This design was run with a modified .lib file in place of the original IHP SG13G2 PDK's. Gate delays, capacitances and power were changed (see the excerpt below), so these are not the results of the original IHP SG13G2. The PDK's .lef, .gds and wire RC files are unchanged.

## src/rtl/alu32.sv

```systemverilog
// alu32: registered 32-bit, 8-function ALU (logic, add with carry, logical shifts, truncate)
module alu32 #(
  parameter int WIDTH = 32
) (
  input  logic             clk,
  input  logic             rst_n,
  input  logic [WIDTH-1:0] In1,
  input  logic [WIDTH-1:0] In2,
  input  logic             CI,
  input  logic [2:0]       A,
  output logic [WIDTH-1:0] FinalOut,
  output logic             CO
);
  logic [WIDTH:0]   sum;
  logic [WIDTH-1:0] result_d, result_q;
  logic             co_d, co_q;
  always_comb begin
    sum = {1'b0, In1} + {1'b0, In2} + {{WIDTH{1'b0}}, CI};
    result_d = '0;
    case (A)
      3'b000:  result_d = In1 & In2;
      3'b001:  result_d = In1 | In2;
      3'b010:  result_d = In1 ^ In2;
      3'b011:  result_d = ~In1;
      3'b100:  result_d = sum[WIDTH-1:0];
      3'b101:  result_d = In1 << In2[4:0];
      3'b110:  result_d = In1 >> In2[4:0];
      default: result_d = {{(WIDTH/2){1'b0}}, In1[WIDTH/2-1:0]};
    endcase
    co_d = (A == 3'b100) ? sum[WIDTH] : 1'b0;
  end
  always_ff @(posedge clk) begin
    if (!rst_n) begin
      result_q <= '0;
      co_q     <= 1'b0;
    end else begin
      result_q <= result_d;
      co_q     <= co_d;
    end
  end
  assign FinalOut = result_q;
  assign CO       = co_q;
endmodule

```

## config.mk

```make
export PLATFORM = ihp-sg13g2
export DESIGN_NAME = alu32
export DESIGN_NICKNAME = d
export VERILOG_FILES = /design/src/rtl/alu32.sv
export SDC_FILE = /design/constraint.sdc
export NUM_CORES = 1
export LEC_CHECK = 0
export BUFFER_PORTS_ARGS = -buffer_cell sg13g2_buf_4
export CAP_MARGIN = 5
export CORE_MARGIN = 18
export CORE_UTILIZATION = 60
export CTS_CLUSTER_DIAMETER = 30
export CTS_CLUSTER_SIZE = 8
export DETAILED_ROUTE_END_ITERATION = 16
export GPL_ROUTABILITY_DRIVEN = 0
export LIB_FILES = /design/modified/sg13g2_stdcell_typ_1p20V_25C.lib
export PLACE_DENSITY = 0.85
export SETUP_SLACK_MARGIN = 0.05
export SLEW_MARGIN = 20
export SYNTH_ARGS = -nofsm -noshare
export SYNTH_HDL_FRONTEND = slang
export SYNTH_SLANG_ARGS = --single-unit
```

## constraint.sdc

```tcl
create_clock -name clk -period 4.85 [get_ports clk]
set_input_delay 0 -clock clk [delete_from_list [all_inputs] [get_ports clk]]
set_output_delay 0 -clock clk [all_outputs]
set_load 0.005 [all_outputs]
```

## ihp-sg13g2_excerpts/config.mk

```make
# From ihp-sg13g2/config.mk (excerpt)
# A value set with ?= is a default, which the design's own settings replace.
export DONT_USE_CELLS += \
sg13g2_lgcp_1 \
sg13g2_sighold \
sg13g2_slgcp_1 \
sg13g2_dfrbp_2
export MIN_ROUTING_LAYER    ?= Metal2
export MAX_ROUTING_LAYER    ?= Metal5
```

## ihp-sg13g2_excerpts/tech.lef

```lef
# From ihp-sg13g2/lef/sg13g2_tech.lef (excerpt)
LAYER Metal1
  TYPE ROUTING ;
  DIRECTION HORIZONTAL ;
  PITCH 0.42 ;
  WIDTH 0.16 ;
END Metal1
LAYER Metal2
  TYPE ROUTING ;
  DIRECTION VERTICAL ;
  PITCH 0.48 ;
  WIDTH 0.20 ;
END Metal2
LAYER Metal3
  TYPE ROUTING ;
  DIRECTION HORIZONTAL ;
  PITCH 0.42 ;
  WIDTH 0.20 ;
END Metal3
LAYER Metal4
  TYPE ROUTING ;
  DIRECTION VERTICAL ;
  PITCH 0.48 ;
  WIDTH 0.20 ;
END Metal4
LAYER Metal5
  TYPE ROUTING ;
  DIRECTION HORIZONTAL ;
  PITCH 0.42 ;
  WIDTH 0.20 ;
END Metal5
# From ihp-sg13g2/lef/sg13g2_stdcell.lef (excerpt)
SITE CoreSite
  CLASS CORE ;
  SIZE 0.48 BY 3.78 ;
END CoreSite
```

## ihp-sg13g2_excerpts/setRC.tcl

```tcl
# From ihp-sg13g2/setRC.tcl (excerpt)
# Resistance in kohm and capacitance in pF, per um of wire. Final timing uses extracted values instead.
set_layer_rc -layer Metal2 -resistance 2.53519E-03 -capacitance 1.69121E-04
set_layer_rc -layer Metal3 -resistance 1.54329E-03 -capacitance 1.82832E-04
set_layer_rc -layer Metal4 -resistance 6.31424E-04 -capacitance 1.66454E-04
set_layer_rc -layer Metal5 -resistance 6.84051E-04 -capacitance 8.57431E-05
set_wire_rc -signal -resistance 2.07259E-03 -capacitance 1.73072E-04
set_wire_rc -clock -resistance 2.48603E-03 -capacitance 1.44812E-04
```

## ihp-sg13g2_excerpts/modified/cells.lib

```liberty
/* modified .lib: these are not the original PDK's values */
/* Excerpt of the modified library that the flow read. Cells: for some kinds of gate, the type with
   the most total area after synthesis of run 1. Some cells of the worst setup path after synthesis
   of run 1 are included. Delay tables are given for some arcs of that path, cut to the rows and
   columns near its slews and loads. Of an arc's conditions, only those that set its delay on the
   path are kept. The other tables are samples, cut to their first index points. Everything else is
   left out. */
/* /design/modified/sg13g2_stdcell_typ_1p20V_25C.lib (modified) */
library (sg13g2_stdcell_typ_1p20V_25C) {
  delay_model : table_lookup;
  capacitive_load_unit (1,pf);
  leakage_power_unit : "1pW";
  time_unit : "1ns";
  voltage_unit : "1V";
  nom_voltage : 1.2;
  power_lut_template (POWER_7x7ds1) {
    variable_1 : input_transition_time;
    variable_2 : total_output_net_capacitance;
  }
  lu_table_template (TIMING_DELAY_7x7ds1) {
    variable_1 : input_net_transition;
    variable_2 : total_output_net_capacitance;
  }
  power_lut_template (passive_POWER_7x1ds1) {
    variable_1 : input_transition_time;
  }
  cell (sg13g2_a21oi_1) {
    area : 9.072;
    cell_leakage_power : 146.531;
    pin (Y) {
      direction : "output";
      function : "!((A1*A2)+B1)";
      max_capacitance : 0.3;
    }
    pin (A1) {
      direction : "input";
      capacitance : 0.0036167;
    }
    pin (A2) {
      direction : "input";
      capacitance : 0.00365939;
    }
    pin (B1) {
      direction : "input";
      capacitance : 0.00345395;
    }
  }
  cell (sg13g2_a221oi_1) {
    area : 14.5152;
    pin (Y) {
      direction : "output";
      function : "!((A1*A2)+(B1*B2)+C1)";
      max_capacitance : 0.3;
      timing () {
        related_pin : "B1";
        timing_sense : negative_unate;
        timing_type : combinational;
        when : "(A1 * !A2 * B2 * !C1)";
        cell_fall (TIMING_DELAY_7x7ds1) {
          index_1 ("0.0186, 0.0966");
          index_2 ("0.001, 0.0234");
          values ( \
            "0.036102, 0.111029", \
            "0.0610158, 0.144465" \
          );
        }
      }
    }
    pin (A1) {
      direction : "input";
      capacitance : 0.00355986;
    }
    pin (A2) {
      direction : "input";
      capacitance : 0.00360296;
    }
    pin (B1) {
      direction : "input";
      capacitance : 0.00350944;
    }
    pin (B2) {
      direction : "input";
      capacitance : 0.00362471;
    }
    pin (C1) {
      direction : "input";
      capacitance : 0.00342708;
    }
  }
  cell (sg13g2_and2_1) {
    area : 9.072;
    cell_leakage_power : 297.238;
    pin (X) {
      direction : "output";
      function : "(A*B)";
      max_capacitance : 0.3;
      timing () {
        related_pin : "B";
        timing_sense : positive_unate;
        timing_type : combinational;
        cell_rise (TIMING_DELAY_7x7ds1) {
          index_1 ("0.0186, 0.0966, 0.174, 0.3294");
          index_2 ("0.001, 0.0234");
          values ( \
            "0.0644866, 0.127133", \
            "0.0926216, 0.155987", \
            "0.111803, 0.176258", \
            "0.13947, 0.206222" \
          );
        }
      }
    }
    pin (A) {
      direction : "input";
      capacitance : 0.00294937;
    }
    pin (B) {
      direction : "input";
      capacitance : 0.0029419;
    }
  }
  cell (sg13g2_buf_1) {
    area : 7.2576;
    cell_leakage_power : 195.261;
    pin (X) {
      direction : "output";
      function : "A";
      max_capacitance : 0.3;
    }
    pin (A) {
      direction : "input";
      capacitance : 0.00190125;
    }
  }
  cell (sg13g2_buf_4) {
    area : 14.5152;
    pin (X) {
      direction : "output";
      function : "A";
      max_capacitance : 1.2;
      timing () {
        related_pin : "A";
        timing_sense : positive_unate;
        timing_type : combinational;
        cell_fall (TIMING_DELAY_7x7ds1) {
          index_1 ("0.0186, 0.0966, 0.174");
          index_2 ("0.001, 0.0936");
          values ( \
            "0.0724357, 0.146909", \
            "0.11582, 0.191464", \
            "0.144449, 0.222512" \
          );
        }
      }
    }
    pin (A) {
      direction : "input";
      capacitance : 0.00310981;
    }
  }
  cell (sg13g2_dfrbpq_1) {
    area : 48.9888;
    cell_leakage_power : 633.04;
    pin (Q) {
      direction : "output";
      function : "IQ";
      max_capacitance : 0.3;
      timing () {
        related_pin : "CLK";
        timing_sense : non_unate;
        timing_type : rising_edge;
        cell_rise (TIMING_DELAY_7x7ds1) {
          index_1 ("0.0186, 0.0966");
          index_2 ("0.001, 0.0234, 0.039");
          values ( \
            "0.14537, 0.206047, 0.246331", \
            "0.180311, 0.241523, 0.281915" \
          );
        }
      }
    }
    pin (CLK) {
      direction : "input";
      capacitance : 0.00246502;
      internal_power () {
        rise_power (passive_POWER_7x1ds1) {
          index_1 ("0.0186, 0.0966, 0.174");
          values ( \
            "0.00938978, 0.00906142, 0.00908386" \
          );
        }
      }
    }
    pin (D) {
      direction : "input";
      capacitance : 0.00126346;
    }
    pin (RESET_B) {
      direction : "input";
      capacitance : 0.00452713;
    }
    ff (IQ,IQN) {
      clear : "RESET_B'";
      clocked_on : "CLK";
      next_state : "D";
    }
  }
  cell (sg13g2_inv_1) {
    area : 5.4432;
    cell_leakage_power : 128.527;
    pin (Y) {
      direction : "output";
      function : "!(A)";
      max_capacitance : 0.3;
      timing () {
        related_pin : "A";
        timing_sense : negative_unate;
        timing_type : combinational;
        cell_rise (TIMING_DELAY_7x7ds1) {
          index_1 ("0.0186, 0.0966, 0.174");
          index_2 ("0.001, 0.0234, 0.039");
          values ( \
            "0.0199478, 0.08235, 0.124293", \
            "0.0386384, 0.123558, 0.167172", \
            "0.0479755, 0.156199, 0.2049" \
          );
        }
      }
    }
    pin (A) {
      direction : "input";
      capacitance : 0.00346961;
    }
  }
  cell (sg13g2_mux2_1) {
    area : 18.144;
    cell_leakage_power : 549.336;
    pin (X) {
      direction : "output";
      function : "(!S*A0)+(S*A1)";
      max_capacitance : 0.3;
      timing () {
        related_pin : "A0";
        timing_sense : positive_unate;
        timing_type : combinational;
        cell_rise (TIMING_DELAY_7x7ds1) {
          index_1 ("0.0186, 0.0966, 0.174");
          index_2 ("0.001, 0.0234");
          values ( \
            "0.0676534, 0.128128", \
            "0.0980647, 0.158824", \
            "0.118759, 0.180283" \
          );
        }
      }
      internal_power () {
        related_pin : "S";
        rise_power (POWER_7x7ds1) {
          index_1 ("0.0186, 0.0966");
          index_2 ("0.001, 0.0234");
          values ( \
            "0.00934907, 0.00974109", \
            "0.00925499, 0.00962713" \
          );
        }
      }
    }
    pin (A0) {
      direction : "input";
      capacitance : 0.00247469;
    }
    pin (A1) {
      direction : "input";
      capacitance : 0.0025673;
    }
    pin (S) {
      direction : "input";
      capacitance : 0.00449478;
    }
  }
  cell (sg13g2_nand2_1) {
    area : 7.2576;
    cell_leakage_power : 118.619;
    pin (Y) {
      direction : "output";
      function : "!(A*B)";
      max_capacitance : 0.3;
      timing () {
        related_pin : "A";
        timing_sense : negative_unate;
        timing_type : combinational;
        cell_rise (TIMING_DELAY_7x7ds1) {
          index_1 ("0.0186, 0.0966");
          index_2 ("0.001, 0.0234");
          values ( \
            "0.0154482, 0.059065", \
            "0.0297198, 0.0880688" \
          );
        }
      }
    }
    pin (A) {
      direction : "input";
      capacitance : 0.00265506;
    }
    pin (B) {
      direction : "input";
      capacitance : 0.00273987;
    }
  }
  cell (sg13g2_nor2_1) {
    area : 7.2576;
    cell_leakage_power : 121.068;
    pin (Y) {
      direction : "output";
      function : "!(A+B)";
      max_capacitance : 0.3;
      internal_power () {
        related_pin : "B";
        rise_power (POWER_7x7ds1) {
          index_1 ("0.0186, 0.0966");
          index_2 ("0.001, 0.0234");
          values ( \
            "0.00169615, 0.0020134", \
            "0.00163281, 0.00182107" \
          );
        }
      }
    }
    pin (A) {
      direction : "input";
      capacitance : 0.00352719;
    }
    pin (B) {
      direction : "input";
      capacitance : 0.00338611;
    }
  }
  cell (sg13g2_nor2b_1) {
    area : 9.072;
    pin (Y) {
      direction : "output";
      function : "!(A+!B_N)";
      max_capacitance : 0.3;
      timing () {
        related_pin : "B_N";
        timing_sense : positive_unate;
        timing_type : combinational;
        cell_rise (TIMING_DELAY_7x7ds1) {
          index_1 ("0.0186, 0.0966");
          index_2 ("0.001, 0.0234");
          values ( \
            "0.076204, 0.215391", \
            "0.111755, 0.251204" \
          );
        }
      }
    }
    pin (A) {
      direction : "input";
      capacitance : 0.00339124;
    }
    pin (B_N) {
      direction : "input";
      capacitance : 0.00262848;
    }
  }
  cell (sg13g2_o21ai_1) {
    area : 9.072;
    cell_leakage_power : 139.304;
    pin (Y) {
      direction : "output";
      function : "!((A1+A2)*B1)";
      max_capacitance : 0.3;
      timing () {
        related_pin : "B1";
        timing_sense : negative_unate;
        timing_type : combinational;
        when : "(!A1 * A2)";
        cell_rise (TIMING_DELAY_7x7ds1) {
          index_1 ("0.0186, 0.0966, 0.174");
          index_2 ("0.001, 0.0234");
          values ( \
            "0.0235902, 0.0934767", \
            "0.0449928, 0.13253", \
            "0.0562611, 0.165105" \
          );
        }
      }
    }
    pin (A1) {
      direction : "input";
      capacitance : 0.00377614;
    }
    pin (A2) {
      direction : "input";
      capacitance : 0.00374147;
    }
    pin (B1) {
      direction : "input";
      capacitance : 0.00359479;
    }
  }
  cell (sg13g2_or2_1) {
    area : 9.072;
    cell_leakage_power : 251.62;
    pin (X) {
      direction : "output";
      function : "(A+B)";
      max_capacitance : 0.3;
      timing () {
        related_pin : "A";
        timing_sense : positive_unate;
        timing_type : combinational;
        cell_rise (TIMING_DELAY_7x7ds1) {
          index_1 ("0.0186, 0.0966, 0.174");
          index_2 ("0.001, 0.0234, 0.039");
          values ( \
            "0.0400204, 0.0868621, 0.1177", \
            "0.0664066, 0.11362, 0.144495", \
            "0.0834229, 0.131253, 0.162099" \
          );
        }
      }
    }
    pin (A) {
      direction : "input";
      capacitance : 0.00237;
    }
    pin (B) {
      direction : "input";
      capacitance : 0.00220524;
    }
  }
  cell (sg13g2_tiehi) {
    area : 7.2576;
    cell_leakage_power : 135.875;
    pin (L_HI) {
      direction : "output";
      function : "1";
    }
  }
  cell (sg13g2_xnor2_1) {
    area : 14.5152;
    cell_leakage_power : 338.895;
    pin (Y) {
      direction : "output";
      function : "!(A^B)";
      max_capacitance : 0.3;
      timing () {
        related_pin : "A";
        timing_sense : positive_unate;
        timing_type : combinational;
        when : "B";
        cell_fall (TIMING_DELAY_7x7ds1) {
          index_1 ("0.0186, 0.0966");
          index_2 ("0.001, 0.0234");
          values ( \
            "0.0832958, 0.196501", \
            "0.124879, 0.238322" \
          );
        }
      }
    }
    pin (A) {
      direction : "input";
      capacitance : 0.00550935;
    }
    pin (B) {
      direction : "input";
      capacitance : 0.00498654;
    }
  }
}
```

# results with the modified .lib
### The excerpt's cells in the synthesized netlist of run 1

Instances and area:

| library cell | count | area (µm²) |
|---|---|---|
| mux2_1 | 99 | 1796.3 |
| dfrbpq_1 | 33 | 1616.6 |
| nor2_1 | 202 | 1466.0 |
| a21oi_1 | 125 | 1134.0 |
| o21ai_1 | 116 | 1052.4 |
| buf_1 | 110 | 798.3 |
| a221oi_1 | 45 | 653.2 |
| xnor2_1 | 42 | 609.6 |
| nand2_1 | 63 | 457.2 |
| and2_1 | 40 | 362.9 |
| nor2b_1 | 35 | 317.5 |
| buf_4 | 16 | 232.2 |
| or2_1 | 23 | 208.7 |
| inv_1 | 28 | 152.4 |
| tiehi | 1 | 7.3 |
| other types (18) | 203 | 2268.6 |
| total | 1181 | 13133.2 |

### Slew, load and delay along the worst setup path after synthesis of run 1

Ideal clock, no wire load.

| launch | value |
|---|---|
| path type | input to register |
| arrival at the input port | 0.0000 ns |

Arcs:

| library cell | timing arc | edge in and out | slew at the input (ns) | output load (pF) | cell delay (ns) |
|---|---|---|---|---|---|
| buf_4 | A->X | fall->fall | 0.0000 | 0.0376 | 0.0914 |
| xnor2_1 | A->Y | fall->fall | 0.0494 | 0.0117 | 0.1539 |
| nor3_2 | A->Y | fall->rise | 0.1052 | 0.0054 | 0.1233 |
| nor2b_1 | B_N->Y | rise->rise | 0.0879 | 0.0097 | 0.1621 |
| and2_1 | B->X | rise->rise | 0.1089 | 0.0037 | 0.1033 |
| o21ai_1 | B1->Y | rise->fall | 0.0283 | 0.0112 | 0.0695 |
| a21oi_1 | A1->Y | fall->rise | 0.0835 | 0.0035 | 0.0661 |
| a221oi_1 | B1->Y | rise->fall | 0.0493 | 0.0124 | 0.0856 |
| o21ai_1 | B1->Y | fall->rise | 0.1173 | 0.0032 | 0.0573 |
| buf_4 | A->X | rise->rise | 0.0625 | 0.0174 | 0.1251 |
| and3_1 | B->X | rise->rise | 0.0422 | 0.0039 | 0.1075 |
| o21ai_1 | A1->Y | rise->fall | 0.0336 | 0.0055 | 0.0637 |
| xnor2_1 | A->Y | fall->fall | 0.0608 | 0.0037 | 0.1193 |
| o21ai_1 | A1->Y | fall->rise | 0.0561 | 0.0012 | 0.0741 |

| at the end point | value |
|---|---|
| data arrival time | 1.4024 ns |
| required time | 4.7324 ns |
| slack | 3.3301 ns |

# results with the modified .lib
==> key figures, run 1 <==
STA
  • Shortest period the worst path allows: 1900 ps
  • Setup slack after layout: 2950 ps
  • Relative slew slack: 86.9%
  • Pins over their fanout limit: 0
  • Maximum clock frequency: around 530 MHz
  • Final Setup Violations: 0
  • Number of hold violations in the final report: 0
  • Post-route clock period utilization: about two fifths
  • RSZ-0062 raised after global routing: false
  • Slew at the pin closest to its max-slew limit: 328 ps
  • Max-slew violation total from the final report: 0
  • Setup TNS Final: 0 ps

Synth
  • Top cell type by total area after synthesis: sg13g2_mux2_1
  • Biggest area contributors in the synthesized netlist: sg13g2_mux2_1 (14%), sg13g2_dfrbpq_1 (12%), sg13g2_nor2_1 (11%)
  • Total of flip-flops plus latches after synthesis: 33
  • Synthesized area per cell: 11.1 µm²
  • Syn Std Cell Area: 0.0131 mm²
  • Post-Syn Instances: 1181
  • Area fraction of the dominant cell type after synthesis: 13.7%
  • Number of warning messages in the yosys log: 1
  • Cell variety after synth: 33
  • Sequential cell area fraction in the yosys report: roughly an eighth
  • Most instantiated flip-flop cell in the synthesis netlist: sg13g2_dfrbpq_1

Cells and area
  • Area growth from synthesis to layout: 12.9%
  • Non-filler instance count after layout: about 1300
  • Final std cell area, no fill: 0.0148 mm²
  • Nets: 1377
  • Commonest non-fill, non-tap cell in the layout: sg13g2_nor2_1
  • Number of antenna cells inserted: 0
  • Share of the core filled with cells: between 70% and 80%
  • Ratio of cells with drive above 1 in the final layout: 9.30%
  • Commonest cells after routing, fill and taps aside: sg13g2_nor2_1 (202), sg13g2_a21oi_1 (125), sg13g2_buf_1 (119), sg13g2_o21ai_1 (116), sg13g2_buf_4 (102)

Setup path
  • Nature of the critical path startpoint: input port
  • Crit path required time: between 4000 and 5000 ps
  • Critical path class: in2reg
  • Data arrival time of the critical path: just under 2000 ps
  • Launch point of the critical path: In2[0]
  • Critical Path Sink Type: flip-flop
  • Maximum fanout along the worst path: 8

Drt
  • Violation count after the first detailed-routing iteration: 1015
  • Total routed wirelength: 37400 µm
  • Number of vias after detailed routing: around 9000
  • Detailed Routing Iterations Pass 1: 5
  • DRC: 0
  • WL/cell: approximately 28 µm
  • Routed via count divided by cell count: 6.87
  • Number of nets still failing antenna checks after routing: 0

Pwr
  • Peak supply drop: 0.939 mV
  • Pwr Density: between 70 and 80 mW/mm²
  • Reported leakage power: 941 nW

Placed design
  • DP Area: 0.0145 mm²
  • Quantity of I/O buffers inserted on ports: 102
  • Estimated wirelength of the detail-placed design: 31500 µm
  • DP Worst Slack: 2800 ps
  • Count of placed standard cells including taps: between 1000 and 1500

Clock network
  • Number of buffers inserted by post-CTS setup repair: 0
  • Number of buffers added to fix hold violations after cts: 2
  • Clock tree from TritonCTS: done
  • Total of cells resized after clock tree synthesis: 0
  • Number of buffers inserted during clock tree synthesis: 9
  • Total number of clock tree sinks: 33
  • Master cell of the clock root buffer: sg13g2_buf_8
  • Maximum number of buffers from clock root to sink: 2
  • Level count of the clock H-tree: 3
  • Register clock-pin slew on the reported worst setup and hold paths: 30 ps

Worst hold path
  • Endpoint of the worst hold path: CO$_SDFF_PN0_
  • Number of cells on the worst hold path: 3
  • Hold WC Path Type: in2reg
  • Hold path startpoint: In1[31]

Floorplanning
  • Die Span Y: ~180 µm
  • Die Width: 184 µm
  • Initial standard-cell utilization of the core: 62.1%
  • Number of tapcells: 0
  • Die area: 0.0338 mm²
  • Ports: 103
  • Core Footprint: 0.0212 mm²
  • Count of standard-cell rows: 38

Flow run
  • Max-Cap Viols: 0

GRT
  • Global-route wire length before repair: 56500 µm
  • Initial antenna violation count: 0
  • Number of global-route vias before repair: 8413
  • Overall fraction of global-route tracks in use: about 14%
  • Total congestion overflow after global routing: 0
  • Largest net degree at the start of global routing: 9

Status
  • Status: finished clean
==> routing by layer <==
metal   track usage (%)  wire [µm]  up-vias
Metal1                -          -     4329
Metal3             23.4      17100      604
Metal4            0.504       3410       34
Metal5            0.104        292        -
Metal2             34.9      16600     4050
==> registers in the layout, indices dropped and copies added, names as in the netlist <==
register / flops
FinalOut: 32
CO: 1
==> cells in the mapped netlist (2+ instances only) <==
library cell	count
sg13g2_nor2_1	202
sg13g2_nand3_1	31
sg13g2_xor2_1	22
sg13g2_a21oi_1	125
sg13g2_and3_1	9
sg13g2_nand2_1	63
sg13g2_nor3_1	38
sg13g2_xnor2_1	42
sg13g2_buf_8	2
sg13g2_nor2b_1	35
sg13g2_a21o_1	15
sg13g2_buf_1	110
sg13g2_or2_1	23
sg13g2_nand2b_1	22
sg13g2_mux4_1	3
sg13g2_a221oi_1	45
sg13g2_buf_4	16
sg13g2_nand4_1	4
sg13g2_and2_1	40
sg13g2_o21ai_1	116
sg13g2_a22oi_1	32
sg13g2_nor4_1	7
sg13g2_dfrbpq_1	33
sg13g2_buf_2	12
sg13g2_inv_1	28
sg13g2_mux2_1	99
==> cell type report <==
class                           count  area, µm²
Multi-Input combinational cell    979      10200
Tie cell                           33        240
Timing Repair Buffer              223       2380
Inverter                           28        152
Sequential cell                    33       1620
Fill cell                        1182       6330
Clock buffer                       16        276
==> how the worst max path moves through the flow <==
stage                                    endpoint  slack, ps
final                     FinalOut[16]$_SDFF_PN0_       2950
after global routing      FinalOut[16]$_SDFF_PN0_       2810
after CTS                 FinalOut[16]$_SDFF_PN0_       3000
after detailed placement  FinalOut[16]$_SDFF_PN0_       2800
after global placement    FinalOut[16]$_SDFF_PN0_       2830
after floorplan           FinalOut[30]$_SDFF_PN0_       3330
==> logic make-up after synthesis <==
kind of cell,count (synthesis),synth area share (%)
AOI/OAI and AO/OA,334,25.8
xor gates and xnor gates,64,7.07
buffers and inverters,168,10.2
DFF,33,12.3
muxes,102,14.5
other,1,0.0553
and+or+nand+nor,479,30.0
==> worst max-delay path, stage by stage <==
cell	delay [ps]
sg13g2_buf_4	110
sg13g2_buf_1	200
sg13g2_buf_1	220
sg13g2_buf_1	250
sg13g2_nor2_1	110
sg13g2_a21oi_1	150
sg13g2_a21oi_1	200
sg13g2_mux2_1	210
sg13g2_mux2_1	140
sg13g2_a221oi_1	140
sg13g2_o21ai_1	80
sg13g2_a21oi_1	110
sg13g2_nor2_1	50
==> per-stage QoR <==
| step | hold WS (ps) | power [W] |
|---|---|---|
| global placement | 180 | 0.000851 |
| finish | 40.2 | 0.00108 |
| floorplan | 144 | 0.000707 |
| detailed placement | 180 | 0.000860 |
| global route | 41.3 | 0.00114 |
| CTS | 31.5 | 0.00106 |
==> power breakdown <==
group / internal, W / switching (W) / total, W
registers: 0.000337 / 0.00000460 / 0.000342
clock network: 0.000126 / 0.0000751 / 0.000201
logic: 0.000205 / 0.000328 / 0.000534
total: 0.000668 / 0.000408 / 0.00108
No activity file was read; power rests on OpenSTA's default activity.
==> run 2, diff against run 1 <==
Clock period 4.85 ns to 1.8 ns, I/O delays scaled along.
# results with the modified .lib
==> run 2 against run 1 <==
  * Hold slack lost 6.5 ps
  * Global-route usage is essentially flat
  * Die area is the same
  * Highest routed layer unchanged
  * Sequential cell count is the same
  * Routed wire length grew 0.19%
  * Count of clock-buffer cells in the layout is the same
  * Non-clock buffer count grew 29
  * Via count grew 1.5%
  * Worst setup slack lost 2800 ps
  * Critical path depth is the same
  * Design area grew 1.5%
  * Sequential share of layout area shrank 0.16 points
==> key figures, run 2 (synthesized netlist as in run 1, its figures left out) <==
GRT
  • Grt peak-use layer: Metal2
  • Total congestion overflow after global routing: 0
  • Metal4 GRT Util: less than 1%
  • Global-route wire length before repair: 56200 µm
  • Overall fraction of global-route tracks in use: between 10 and 15%
  • Number of global-route vias before repair: roughly 8400
  • Metal3 routing resource usage after global routing: ~23%
  • Largest net degree at the start of global routing: 9
  • Initial antenna violation count: 0
  • GR Util Metal2: 34.7%

Drt
  • Detailed Routing Iterations Pass 1: 5
  • Total routed wirelength: 37400 µm
  • Number of nets still failing antenna checks after routing: 0
  • WL/cell: 27.9 µm
  • Number of vias after detailed routing: about 9000
  • Routed via count divided by cell count: about 6.8
  • DRC: 0
  • Violation count after the first detailed-routing iteration: 1076

Worst hold path
  • Endpoint of the worst hold path: CO$_SDFF_PN0_
  • Hold WC Path Type: in2reg
  • Hold path startpoint: In1[31]
  • Number of cells on the worst hold path: 3

Cells and area
  • Storage element area: 0.00162 mm²
  • Max reg flops: 32
  • Area growth from synthesis to layout: 14.6%
  • Nets: 1406
  • Non-filler instance count after layout: 1341
  • Area occupied by multi-input gates: ~0.010 mm²
  • Ratio of cells with drive above 1 in the final layout: 9.47%
  • Number of antenna cells inserted: 0
  • Commonest non-fill, non-tap cell in the layout: sg13g2_nor2_1
  • Filler cell count: ~1100
  • Commonest cells after routing, fill and taps aside: sg13g2_nor2_1 (202), sg13g2_buf_1 (143), sg13g2_a21oi_1 (125), sg13g2_o21ai_1 (116), sg13g2_buf_4 (102)

Setup path
  • Critical path buffers and inverters: 1
  • Slowest stage delay, CP: 220 ps
  • CP max stage cell: sg13g2_a221oi_1
  • Maximum fanout along the worst path: 8
  • Critical path's top delay family: compound AO/OA/AOI/OAI gates
  • Crit path required time: 1880 ps
  • Critical path class: in2reg
  • Most common cell on crit path: sg13g2_o21ai_1
  • Critical path, cell by cell: buf_4, nor2_1, a221oi_1, a22oi_1, o21ai_1, a221oi_1, a21oi_1, a221oi_1, o21ai_1, and3_1, o21ai_1, xnor2_1, o21ai_1
  • Data arrival time of the critical path: between 1500 and 2000 ps
  • Critical Path Sink Type: flip-flop
  • Nature of the critical path startpoint: input port

STA
  • Setup TNS Final: 0 ps
  • Max-slew violation total from the final report: 0
  • Shortest period the worst path allows: 1610 ps
  • Slew at the pin closest to its max-slew limit: roughly 360 ps
  • Relative slew slack: between 80 and 90%
  • RSZ-0062 raised after global routing: false
  • Final Setup Violations: 0
  • Maximum clock frequency: roughly 620 MHz
  • Pins over their fanout limit: 0
  • Number of hold violations in the final report: 0
  • Post-route clock period utilization: 89.3%

Clock network
  • Register clock-pin slew on the reported worst setup and hold paths: 30 ps
  • Number of buffers inserted during clock tree synthesis: 9
  • Level count of the clock H-tree: 3
  • Master cell of the clock root buffer: sg13g2_buf_8
  • Maximum number of buffers from clock root to sink: 2
  • Clock tree from TritonCTS: done
  • Total of cells resized after clock tree synthesis: 0
  • Total number of clock tree sinks: 33

Pwr
  • Total power of the final layout: 0.00291 W
  • Reported leakage power: 923 nW
  • Peak supply drop: 9.98 mV
  • Pwr Density: 193 mW/mm²

Floorplanning
  • Count of standard-cell rows: 38
  • Ports: 103
  • Die Span Y: 184 µm
  • Core Footprint: 0.0212 mm²
  • Number of tapcells: 0
  • Initial standard-cell utilization of the core: 62.1%
  • Die Width: 184 µm
  • Die area: 0.0338 mm²

Placed design
  • Estimated wirelength of the detail-placed design: 32100 µm
  • Count of placed standard cells including taps: 1323
  • Quantity of I/O buffers inserted on ports: 102

Flow run
  • Max-Cap Viols: 0

Status
  • Status: finished clean
==> run 2: per-stage QoR <==
step / utilization (%) / cell area [µm²] / setup WS [ps] / hold slack, ps
floorplan: - / 13400 / 280 / 144
global placement: 69.7 / 14700 / 70.5 / 182
detailed placement: 69.7 / 14700 / 55.0 / 187
CTS: 71.1 / 15100 / 251 / 17.6
global route: 71.1 / 15100 / 82.8 / 19.7
finish: 71.1 / 15100 / 192 / 33.7
==> run 2: per-layer routing <==
| layer | share of wire (%) | wire length, µm | up-vias |
|---|---|---|---|
| Metal1 | - | - | 4384 |
| Metal4 | 11 | 4070 | 55 |
| Metal2 | 43 | 15900 | 4050 |
| Metal5 | 1.1 | 410 | - |
| Metal3 | 46 | 17000 | 667 |
==> run 2: worst max path at each step <==
stage | startpoint | endpoint | slack (ps) | depth (start not counted)
2_1_floorplan | In1[10] | FinalOut[30]$_SDFF_PN0_ | 280 | 14
3_3_place_gp | In2[0] | FinalOut[16]$_SDFF_PN0_ | 70 | 12
3_5_place_dp | In1[16] | FinalOut[30]$_SDFF_PN0_ | 60 | 13
4_1_cts | In1[16] | FinalOut[30]$_SDFF_PN0_ | 250 | 13
5_1_grt | In1[11] | FinalOut[27]$_SDFF_PN0_ | 80 | 13
6_report | In1[11] | FinalOut[30]$_SDFF_PN0_ | 190 | 13
==> run 2: layout make-up <==
cell class	instances	share of cell area, %
clock buffer	16	1.83
inverter	28	1.01
multi-input combinational	979	67.6
sequential	33	10.7
tie	33	1.59
timing repair buffer	252	17.2
==> run 2: where the power goes <==
part	internal (W)	switching (W)
sequential	0.000909	0.0000117
clock	0.000338	0.000185
combinational	0.000566	0.000895
==> run 2: repair_timing <==
action / in CTS / in global routing
setup buffers: 0 / 0
endpoints found under the hold margin: 3 / 0
hold buffers: 2 / 0
==> run 3, diff against run 2 <==
Settings changed: ABC_AREA from default to 1.
# results with the modified .lib
==> run 3 against run 2 <==
  * Count of clock-buffer cells in the layout stayed put
  * Worst setup slack better by 210 ps
  * Core utilization is 0.15 points lower
  * Sequential power hardly changed
  * Routed wire length is 1.0% higher
  * Combinational power is 15% lower
  * Hold slack better by 68 ps
  * Global-route usage is 0.66 points higher
  * Critical path depth is 1 higher
  * Design area is 1.2% lower
  * Final cell count is 17% higher
  * Clock power is 6.5% higher
  * Critical path type unchanged
==> key figures, run 3 <==
Pwr
  • Pwr Density: 183 mW/mm²
  • Reported leakage power: 876 nW
  • Peak supply drop: just under 5 mV

Setup path
  • Data arrival time of the critical path: 1490 ps
  • Nature of the critical path startpoint: input port
  • Launch point of the critical path: In2[0]
  • Critical Path Sink Type: flip-flop
  • Crit path required time: 1900 ps
  • End of the critical path: FinalOut[22]$_SDFF_PN0_
  • Critical path class: in2reg
  • Maximum fanout along the worst path: 8

Cells and area
  • Area occupied by multi-input gates: 0.00930 mm²
  • Max reg flops: 32
  • Commonest non-fill, non-tap cell in the layout: sg13g2_nand2_1
  • Commonest cells after routing, fill and taps aside: sg13g2_nand2_1 (396), sg13g2_o21ai_1 (227), sg13g2_inv_1 (193), sg13g2_nand3_1 (156), sg13g2_buf_1 (113)
  • Storage element area: 0.00162 mm²
  • Number of antenna cells inserted: 0
  • Nets: ~1600
  • Filler cell count: 1196
  • Ratio of cells with drive above 1 in the final layout: between 10% and 20%
  • Area growth from synthesis to layout: 15.7%

GRT
  • Global-route wire length before repair: about 58000 µm
  • Total congestion overflow after global routing: 0
  • Number of global-route vias before repair: 9051
  • Initial antenna violation count: 0
  • Largest net degree at the start of global routing: 9
  • Overall fraction of global-route tracks in use: between 10% and 20%

Clock network
  • Master cell of the clock root buffer: sg13g2_buf_8
  • Total of cells resized after clock tree synthesis: 0
  • Total number of clock tree sinks: 33
  • Level count of the clock H-tree: 3
  • Number of buffers inserted by post-CTS setup repair: 0
  • Number of buffers inserted during clock tree synthesis: 9
  • Register clock-pin slew on the reported worst setup and hold paths: approximately 40 ps
  • Maximum number of buffers from clock root to sink: 2
  • Clock tree from TritonCTS: done

Synth
  • Most common cell in the synthesized netlist: sg13g2_nand2_1
  • Biggest area contributors in the synthesized netlist: sg13g2_nand2_1 (22%), sg13g2_o21ai_1 (16%), sg13g2_dfrbpq_1 (13%)
  • Top cell type by total area after synthesis: sg13g2_nand2_1
  • Most instantiated flip-flop cell in the synthesis netlist: sg13g2_dfrbpq_1
  • Cell variety after synth: 32
  • Number of warning messages in the yosys log: 1
  • Total of flip-flops plus latches after synthesis: 33
  • Syn Std Cell Area: 0.0129 mm²
  • Post-Syn Instances: approximately 1400
  • Cell types with the highest counts after synthesis: sg13g2_nand2_1 (396), sg13g2_o21ai_1 (227), sg13g2_inv_1 (193)
  • Area fraction of the dominant cell type after synthesis: 22.4%
  • Synthesized area per cell: 9.27 µm²
  • Sequential cell area fraction in the yosys report: 12.6%

STA
  • Setup TNS Final: 0 ps
  • Relative slew slack: a little under nine tenths
  • Max-slew violation total from the final report: 0
  • Worst hold slack across all endpoints: roughly 100 ps
  • Pins over their fanout limit: 0
  • RSZ-0062 raised after global routing: false
  • Number of hold violations in the final report: 0
  • Slew at the pin closest to its max-slew limit: 371 ps
  • Final Setup Violations: 0
  • Post-route clock period utilization: about 77%
  • Maximum clock frequency: 717 MHz
  • Shortest period the worst path allows: around 1400 ps

Drt
  • Routed via count divided by cell count: 6.30
  • Detailed Routing Iterations Pass 1: 5
  • Number of vias after detailed routing: just under 10000
  • Violation count after the first detailed-routing iteration: 1143
  • Total routed wirelength: 37800 µm
  • DRC: 0
  • Number of nets still failing antenna checks after routing: 0
  • WL/cell: 24.2 µm

Worst hold path
  • Hold WC Path Type: in2reg

Floorplanning
  • Die area: 0.0333 mm²
  • Count of standard-cell rows: 38
  • Number of tapcells: 0
  • Initial standard-cell utilization of the core: 61.3%
  • Core Footprint: roughly 0.021 mm²
  • Ports: 103
  • Die Span Y: 182 µm
  • Die Width: 182 µm

Placed design
  • Estimated wirelength of the detail-placed design: 32800 µm
  • Quantity of I/O buffers inserted on ports: a little over 100

Flow run
  • Max-Cap Viols: 0

Status
  • Status: finished clean
-- run 3: repair_timing --
item                                    CTS  global route
endpoints found under the setup margin    0             0
hold buffers                              1             0
hold endpoints to repair                  3             0
-- run 3: stage by stage --
stage	utilization, %	power (W)	setup WS (ps)	area (µm²)	cells
6_report	71.0	0.00272	406	14900	1564
5_1_grt	71.0	0.00287	330	14900	1564
4_1_cts	71.0	0.00269	472	14900	1564
3_5_place_dp	69.6	0.00212	261	14600	1547
3_3_place_gp	69.6	0.00210	283	14600	1547
2_1_floorplan	-	0.00172	620	13100	1419
-- run 3: worst min-delay path by stage --
| stage | start | to | slack, ps | depth (start not counted) |
|---|---|---|---|---|
| floorplan | CO$_SDFF_PN0_ | CO | 140 | 0 |
| global placement | rst_n | FinalOut[6]$_SDFF_PN0_ | 200 | 2 |
| detailed placement | rst_n | FinalOut[6]$_SDFF_PN0_ | 200 | 2 |
| CTS | In2[4] | FinalOut[30]$_SDFF_PN0_ | 100 | 5 |
| global route | In2[4] | FinalOut[30]$_SDFF_PN0_ | 110 | 5 |
| finish | In2[4] | FinalOut[30]$_SDFF_PN0_ | 100 | 5 |
-- run 3: area by class of cell --
| type | count | area share (%) |
|---|---|---|
| Multi-Input combinational cell | 1065 | 62.5 |
| Timing Repair Buffer | 217 | 15.6 |
| Sequential cell | 33 | 10.9 |
| Inverter | 200 | 7.50 |
| Clock buffer | 16 | 1.85 |
| Tie cell | 33 | 1.61 |
-- run 3: power breakdown --
part,internal [W],switching (W)
clock,0.000338,0.000218
sequential,0.000909,0.0000120
combinational,0.000428,0.000814
-- run 3: cell families (layout without fill, tap and decap cells) --
logic type,count (synthesis),in the layout,share of synthesized area [%]
other,1,33,0.0565
AO/OA/AOI/OAI,290,290,22.1
buffers and inverters,288,433,15.0
XOR/XNOR,6,6,0.678
AND/OR/NAND/NOR,763,763,48.8
flip-flops,33,33,12.6
multiplexers,6,6,0.847
-- run 3: worst max-delay path: stages --
cell	delay, ps
sg13g2_buf_4	110
sg13g2_buf_1	170
sg13g2_buf_2	180
sg13g2_buf_1	200
sg13g2_nand2_1	70
sg13g2_o21ai_1	40
sg13g2_inv_1	70
sg13g2_o21ai_1	140
sg13g2_o21ai_1	130
sg13g2_o21ai_1	170
sg13g2_nand2_1	50
sg13g2_nand4_1	60
sg13g2_o21ai_1	70
sg13g2_inv_1	30
-- run 3: routing by layer --
| layer | routed length, µm | GRT usage [%] | vias up | part of all wire (%) |
|---|---|---|---|---|
| Metal1 | - | - | 4810 | - |
| Metal2 | 15700 | 35.3 | 4249 | 42 |
| Metal3 | 17700 | 25.3 | 760 | 47 |
| Metal4 | 4090 | 0.637 | 42 | 11 |
| Metal5 | 367 | 0.232 | - | 0.97 |
